## src/rtl/hs_stream_width_upsizer.sv

```systemverilog
// hs_stream_width_upsizer
// Packs RATIO narrow DATA_WIDTH beats from stream a into one wide word on
// stream b. A beat with a_last closes the word early; b_mask marks the lanes
// that carry data. The b side is fully registered. a_rd depends only on the
// output register state, so an accepted beat never waits on a_vld.

module hs_stream_width_upsizer #(
    parameter int DATA_WIDTH = 8,
    parameter int RATIO      = 4
) (
    input  logic                          clk,
    input  logic                          rst,
    input  logic [DATA_WIDTH-1:0]         a_data,
    input  logic                          a_last,
    input  logic                          a_vld,
    output logic                          a_rd,
    output logic [DATA_WIDTH*RATIO-1:0]   b_data,
    output logic [RATIO-1:0]              b_mask,
    output logic                          b_last,
    output logic                          b_vld,
    input  logic                          b_rd
);

    localparam int WW = DATA_WIDTH * RATIO;
    localparam int CW = (RATIO > 1) ? $clog2(RATIO) : 1;
    localparam logic [CW-1:0] LAST_CNT = CW'(RATIO - 1);

    logic [CW-1:0] cnt_r;
    logic [WW-1:0] acc_r;

    logic          accept_s;
    logic          at_end_s;
    logic          complete_s;
    logic [CW-1:0] cnt_inc_s;
    logic [WW-1:0] word_s;
    logic [WW-1:0] acc_nxt_s;
    logic [RATIO-1:0] mask_s;

    // Input is ready whenever the output register is empty or draining this cycle.
    assign a_rd = !rst && (!b_vld || b_rd);

    // Beat classification, next lane index and the word/mask a completing beat would produce.
    always_comb begin
        accept_s  = a_vld && a_rd;
        word_s    = {WW{1'b0}};
        acc_nxt_s = acc_r;
        mask_s    = {RATIO{1'b0}};

        if (cnt_r >= LAST_CNT) begin
            at_end_s  = 1'b1;
            cnt_inc_s = {CW{1'b0}};
        end else begin
            at_end_s  = 1'b0;
            cnt_inc_s = cnt_r + CW'(1);
        end

        complete_s = accept_s && (at_end_s || a_last);

        for (int i = 0; i < RATIO; i++) begin
            if (CW'(i) < cnt_r) begin
                word_s[i*DATA_WIDTH +: DATA_WIDTH] = acc_r[i*DATA_WIDTH +: DATA_WIDTH];
                mask_s[i] = 1'b1;
            end else if (CW'(i) == cnt_r) begin
                word_s[i*DATA_WIDTH +: DATA_WIDTH]    = a_data;
                acc_nxt_s[i*DATA_WIDTH +: DATA_WIDTH] = a_data;
                mask_s[i] = 1'b1;
            end else begin
                word_s[i*DATA_WIDTH +: DATA_WIDTH] = {DATA_WIDTH{1'b0}};
                mask_s[i] = 1'b0;
            end
        end
    end

    // Lane counter and accumulator: fill on plain beats, clear when a word is emitted.
    always_ff @(posedge clk or posedge rst) begin
        if (rst) begin
            cnt_r <= {CW{1'b0}};
            acc_r <= {WW{1'b0}};
        end else if (complete_s) begin
            cnt_r <= {CW{1'b0}};
            acc_r <= {WW{1'b0}};
        end else if (accept_s) begin
            cnt_r <= cnt_inc_s;
            acc_r <= acc_nxt_s;
        end
    end

    // Output register: load on a completing beat, otherwise empty after a b transfer.
    always_ff @(posedge clk or posedge rst) begin
        if (rst) begin
            b_data <= {WW{1'b0}};
            b_mask <= {RATIO{1'b0}};
            b_last <= 1'b0;
            b_vld  <= 1'b0;
        end else if (complete_s) begin
            b_data <= word_s;
            b_mask <= mask_s;
            b_last <= a_last;
            b_vld  <= 1'b1;
        end else if (b_vld && b_rd) begin
            b_vld  <= 1'b0;
        end
    end

endmodule

```

## config.mk

```make
export PLATFORM = asap7
export DESIGN_NAME = hs_stream_width_upsizer
export DESIGN_NICKNAME = d
export VERILOG_FILES = /design/src/rtl/hs_stream_width_upsizer.sv
export SDC_FILE = /design/constraint.sdc
export NUM_CORES = 1
export LEC_CHECK = 0
export ABC_AREA = 1
export BUFFER_PORTS_ARGS = -buffer_cell BUFx2_ASAP7_75t_R
export CAP_MARGIN = 5
export CORE_MARGIN = 1.2
export CORE_UTILIZATION = 45
export CORNER = BC
export CTS_CLUSTER_DIAMETER = 20
export DETAILED_ROUTE_END_ITERATION = 12
export PLACE_DENSITY = 0.63
export SETUP_SLACK_MARGIN = 10.0
export SYNTH_ARGS = -nofsm -noshare
export SYNTH_HDL_FRONTEND = slang
export SYNTH_SLANG_ARGS = --single-unit
```

## constraint.sdc

```tcl
# times in ps, capacitances in fF
create_clock -name clk -period 510 [get_ports clk]
set_input_delay 102 -clock clk [delete_from_list [all_inputs] [get_ports clk]]
set_output_delay 102 -clock clk [all_outputs]
set_load 5 [all_outputs]
```

==> results of run 1 <==
[report_power, final]
part / switching, W / total [W] / internal [W] / leakage, nW
sequential: 0.0000363 / 0.000293 / 0.000257 / 7.39
clock: 0.0000665 / 0.000177 / 0.000110 / 1.87
combinational: 0.000238 / 0.000351 / 0.000114 / 16.2
[cell usage after synthesis, types with 4 or more instances]
cell type / instances
AOI22x1: 8
NAND2x1: 69
OAI22x1: 8
BUFx2: 21
NOR2x1: 4
DFFASRHQNx1: 64
OAI21x1: 44
NAND3x1: 8
INVx1: 76
AOI21x1: 51
[cell type report]
class / count / area, um2 / share of cell area
sequential: 64 / 24.3 / 0.398
tap: 78 / 2.27 / 0.0373
inverter: 78 / 3.48 / 0.0572
clock buffer: 16 / 2.22 / 0.0364
timing repair buffer: 53 / 3.89 / 0.0639
tie: 64 / 2.80 / 0.0460
multi-input combinational: 200 / 22.0 / 0.361
[flip-flops by register name, indices dropped and copies added (netlist names)]
signal and count:
b_data 32, acc_r 24, b_mask 4, cnt_r 2
b_last 1, b_vld 1
[path summary, 6_finish.rpt]
| kind | start | depth (start not counted) | to |
|---|---|---|---|
| setup / recovery | cnt_r[1] | 5 | b_data[2] |
| hold / removal | b_mask[0] | 1 | b_mask[0] |
| setup reg to reg | cnt_r[1] | 5 | b_data[2] |
| hold reg to reg | b_mask[0] | 1 | b_mask[0] |
| max in group asynchronous | rst | 3 | b_data[10] |
| min in group asynchronous | rst | 3 | b_vld |
[logic make-up after synthesis]
kind of cell | count (synthesis)
AO/OA/AOI/OAI | 113
buffers and inverters | 104
flip-flops | 64
other | 1
AND/OR/NAND/NOR | 87
[per-stage QoR]
step	total power, W	utilization	area, um2	instances	worst slack (ps)
finish	0.000821	0.541	60.9	553	161
detailed placement	0.000653	0.521	58.7	537	158
floorplan	0.000588	-	54.9	432	128
global route	0.000853	0.541	60.9	553	150
global placement	0.000650	0.521	58.7	537	162
CTS	0.000829	0.541	60.9	553	173
[metal layers]
metal / part of all wire / up-vias
M1: - / 1282
M2: 0.40 / 1867
M3: 0.49 / 133
M4: 0.070 / 38
M5: 0.037 / 0
M6: 0 / 0
M7: 0 / -
[cells in the final DEF, fill, tap and decap left out, types with 3 or more instances in the layout]
cell type	count
INVx1	75
NAND2x1	69
DFFASRHQNx1	64
TIEHIx1	64
BUFx2	52
AOI21x1	51
OAI21x1	44
BUFx4	9
OAI22x1	8
NAND3x1	8
AOI22x1	8
NOR2x1	4
BUFx8	3
BUFx12	3
==> metrics.txt, run 1 <==
status finished, final reports clean; largest net degree at the start of global routing 65; M3 Use GR 0.141; Port Buffer Count slightly above 50; Compound-Gate Fraction of Synth Area 0.261; Final min period around 350 ps; CP max stage delay between 90 and 100 ps; Max VDD drop 4.06 mV; first-pass GRT wire length around 1600 um; placer congestion estimate approximately 0.55; post-CTS setup buffer count 0; Synth Flop Type DFFASRHQNx1; Syn Inst Count around 370; DRC viols 0; Layout fillers about 650; Setup TNS 0 ps; Synth Register Bits 64; number of gates resized after CTS 0; Worst-Skew Late Latency ~46 ps; clk buf depth 2; reg2reg setup slack roughly 160 ps; post-synth top area share 0.465; crit path launch type register; routed wire length a little under 1000 um; Die H about 13 um; clock sink count 64; Leak roughly 25 nW; vias per cell roughly 6; share of cells above drive strength 1 0.162; top post-synthesis cells by area DFFASRHQNx1, NAND2x1, AOI21x1; min-delay worst type register to register; Worst slew margin 0.449; post-synthesis adder-cell area fraction 0; Final ANT Viol Nets 0; CP required around 540 ps; final setup vio count 0; M4 wire len 69 um; max cap viols 0; root buffer cell BUFx4; CP endpoint kind register; vias about 3300; critical path's slowest cell DFFASRHQNx1; pwr/cell area between 10000 and 15000 nW/um2; total CTS buffers 9; row count 39; die area approximately 170 um2; Yosys cell types 22; starting density of the core 0.463; TritonRoute pass-1 iters 3; final hold slack ~38 ps; clock-pin slew on the worst setup and hold paths between 15 and 20 ps; Boundary Pins 52; CP cell instances OAI21x1 -> INVx2 -> NOR2x2 -> NAND2x1 -> NAND2x1; dpl hpwl between 600 and 700 um; busiest grt layer M2; H-tree depth 3; Yosys top cell by area DFFASRHQNx1; Worst EP arrival 381 ps; post-synthesis xor/xnor area fraction 0; detailed router's first-iteration violation count 49; core footprint around 110 um2; grt ovf 0; Netlist Area Pre-Place roughly 52 um2; synthesized area per cell around 0.14 um2; CP most frequent cell NAND2x1; Final Skew approximately 2.6 ps; largest family of logic cells by synthesized area compound AO/OA/AOI/OAI gates; CTS tree done; Chip Width 13.2 um; vias in the first global route between 3000 and 4000; Antenna Cells 0; max-slew violations 0; final worst path period share 0.685; yosys warns 1; final hold vios 0; fraction of the mapped netlist area in simple logic gates 0.161; FFs w/ async S/R, synth 1.00; detailed-routing wirelength on M2 between 300 and 400 um; Layout area overhead 16.8%; worst slew pin tran between 150 and 200 ps; Achievable Freq ~2.9 GHz; layout net count roughly 480; Wirelength per Cell approximately 1.8 um; post-synthesis sequential area ratio 0.465; crit path max fanout 37; RSZ-0062 raised after global routing no; CP Class register to register; gr usage total 0.0723; GR Util M2 0.164; Post-CTS Hold Fix Bufs 0; M3 WL post-DR 479 um; Largest delay share family, worst path simple AND/OR/NAND/NOR gates; Buf/Inv on CP 1; GR Util M4 0.0243
(Power assumes the default switching activity.)
==> run 2: changes to the inputs <==
clock period = 340 ps   (was 510 ps; I/O delays follow)
==> run 2 against run 1 <==
Global-route usage is 0.064 points higher. Sequential power up 47%. Combinational power rose by 53%. Critical path depth increased by 2. Die area unchanged. First-iteration DRC count is 45% higher. Register-to-register slack got worse by 65 ps. Hold slack better by 0.33 ps. Core utilization rose by 0.13 points. Highest routed layer unchanged.
==> metrics.txt, run 2 (synthesized netlist as in run 1, its figures left out) <==
status finished, final reports clean (unchanged); worst slew pin tran 153 ps (was 176 ps); CP cell instances INVx4 -> AOI21x1 -> NAND2x2 -> NOR2x2 -> BUFx6f -> NAND2x1 -> NAND2x1 (was OAI21x1 -> INVx2 -> NOR2x2 -> NAND2x1 -> NAND2x1); CP Class register to register (unchanged); Worst EP arrival 286 ps (was 381 ps); CP required 381 ps (was 542 ps); layout net count 487 (was 483); CP endpoint kind register (unchanged); final instance area 61.0 um2 (was 60.9 um2); clock-pin slew on the worst setup and hold paths 15 ps (about the same); post-CTS setup buffer count 0 (unchanged); RSZ-0062 raised after global routing no (unchanged); final hold vios 0 (unchanged); placed cell area 59.1 um2 (was 58.7 um2); placer congestion estimate 0.554 (about the same); DRC viols 0 (unchanged); reg2reg setup slack 95 ps (was 161 ps); grt ovf 0 (unchanged); critical path's slowest cell DFFASRHQNx1 (unchanged); M3 Use GR 0.142 (was 0.141); Largest delay share family, worst path simple AND/OR/NAND/NOR gates (unchanged); fin cells 557 (was 553); commonest non-fill, non-tap cell in the layout INVx1 (unchanged); CP max stage delay 53 ps (was 94 ps); crit path max fanout 27 (was 37); CTS tree done (unchanged); core footprint 113 um2 (unchanged); Biggest register b_data (unchanged); max FFs per register 32 (unchanged); crit path launch b_vld (was cnt_r[1]); gr usage total 0.0729 (was 0.0723); pwr/cell area 19700 nW/um2 (was 13500 nW/um2); largest net degree at the start of global routing 65 (unchanged); FF-to-FF End b_data[8] (was b_data[2]); Post-CTS Hold Fix Bufs 0 (unchanged); Wirelength per Cell 1.80 um (was 1.77 um); largest registers b_data: 32 flops, acc_r: 24 flops, b_mask: 4 flops (unchanged); die area 173 um2 (unchanged); busiest grt layer M2 (unchanged); Antenna Cells 0 (unchanged); Final Skew 2.76 ps (was 2.62 ps); Core Util, Final 0.542 (was 0.541); detailed router's first-iteration violation count 71 (was 49); Port Buffer Count 51 (unchanged); Buf/Inv on CP 2 (was 1); R2R cell count 7 (was 5); Hold Startpoint b_mask[0] (unchanged); starting density of the core 0.463 (unchanged); Final min period 245 ps (was 349 ps); vias 3386 (was 3320); Boundary Pins 52 (unchanged); vias in the first global route 3141 (was 3161); max cap viols 0 (unchanged); first-pass GRT wire length 1630 um (was 1620 um); vias per cell 6.08 (was 6.00); Chip Width 13.2 um (unchanged); Die H 13.2 um (unchanged); Setup TNS 0 ps (unchanged); commonest non-fill, non-tap cells in the layout INVx1, NAND2x1, DFFASRHQNx1, TIEHIx1, BUFx2 (unchanged); share of cells above drive strength 1 0.169 (was 0.162); GR Util M4 0.0227 (was 0.0243); crit path launch type register (unchanged); FF-to-FF Start b_vld (was cnt_r[1]); min-delay worst type register to register (unchanged); final setup vio count 0 (unchanged); row count 39 (unchanged); CP Depth 7 (was 5); Worst-Skew Late Latency 46 ps (about the same); CP most frequent cell NAND2x1 (unchanged); Placed Cells 541 (was 537); root buffer cell BUFx4 (unchanged); Achievable Freq 4.09 GHz (was 2.86 GHz); CP endpoint b_data[8] (was b_data[2]); Final ANT Viol Nets 0 (unchanged); Layout area overhead 17.1% (was 16.8%); TritonRoute pass-1 iters 2 (was 3); H-tree depth 3 (unchanged); number of gates resized after CTS 0 (unchanged); max-slew violations 0 (unchanged); final hold slack 38.0 ps (was 37.7 ps); routed wire length 1000 um (was 981 um); dpl hpwl 704 um (was 683 um); clk buf depth 2 (unchanged); clock sink count 64 (unchanged); GR Util M2 0.166 (was 0.164); Worst slew margin 0.523 (was 0.449); final worst path period share 0.720 (was 0.685); Leak 25.6 nW (was 25.4 nW); total CTS buffers 9 (unchanged); Max VDD drop 6.66 mV (was 4.06 mV)
run 2: metrics by stage:
step / power (W) / setup slack [ps]
after floorplan: 0.000881 / 70.7
after global placement: 0.000975 / 81.3
after detailed placement: 0.000979 / 78.2
after CTS: 0.00122 / 104
after global routing: 0.00125 / 93.8
final: 0.00121 / 95.3
run 2: worst min path at each step:
stage	to	slack, ps	cells after the start
after global placement	b_mask[0]	37	1
final	b_mask[0]	38	1
after floorplan	b_mask[0]	36	1
after detailed placement	b_mask[0]	38	1
after CTS	b_mask[0]	38	1
after global routing	b_data[28]	39	1
run 2: report_power, final:
group | switching, W | internal, W | leakage [nW] | total [W]
combinational | 0.000366 | 0.000171 | 16.6 | 0.000536
clock | 0.000101 | 0.000137 | 1.58 | 0.000238
sequential | 0.0000453 | 0.000385 | 7.39 | 0.000431
total | 0.000512 | 0.000693 | 25.6 | 0.00121
run 2: final cells by class:
cell class | instances | area, um2
tap | 78 | 2.27
tie | 64 | 2.80
inverter | 78 | 3.48
sequential | 64 | 24.3
fill | 655 | 51.5
multi-input combinational | 200 | 22.0
timing repair buffer | 57 | 4.30
clock buffer | 15 | 1.88
clock inverter | 1 | 0.0729
run 2: worst reg2reg max path, stage by stage, from the launching register on:
cell and delay, ps:
DFFASRHQNx1 53, INVx4 11, AOI21x1 16, NAND2x2 41, NOR2x2 45, BUFx6f 30
NAND2x1 36, NAND2x1 8
run 2: routing by layer:
metal  part of all wire  routed length (um)
M3                 0.50                 502
M7                    0                   0
M6                    0                   0
M5                0.030                  30
M4                0.076                  76
M2                 0.39                 390
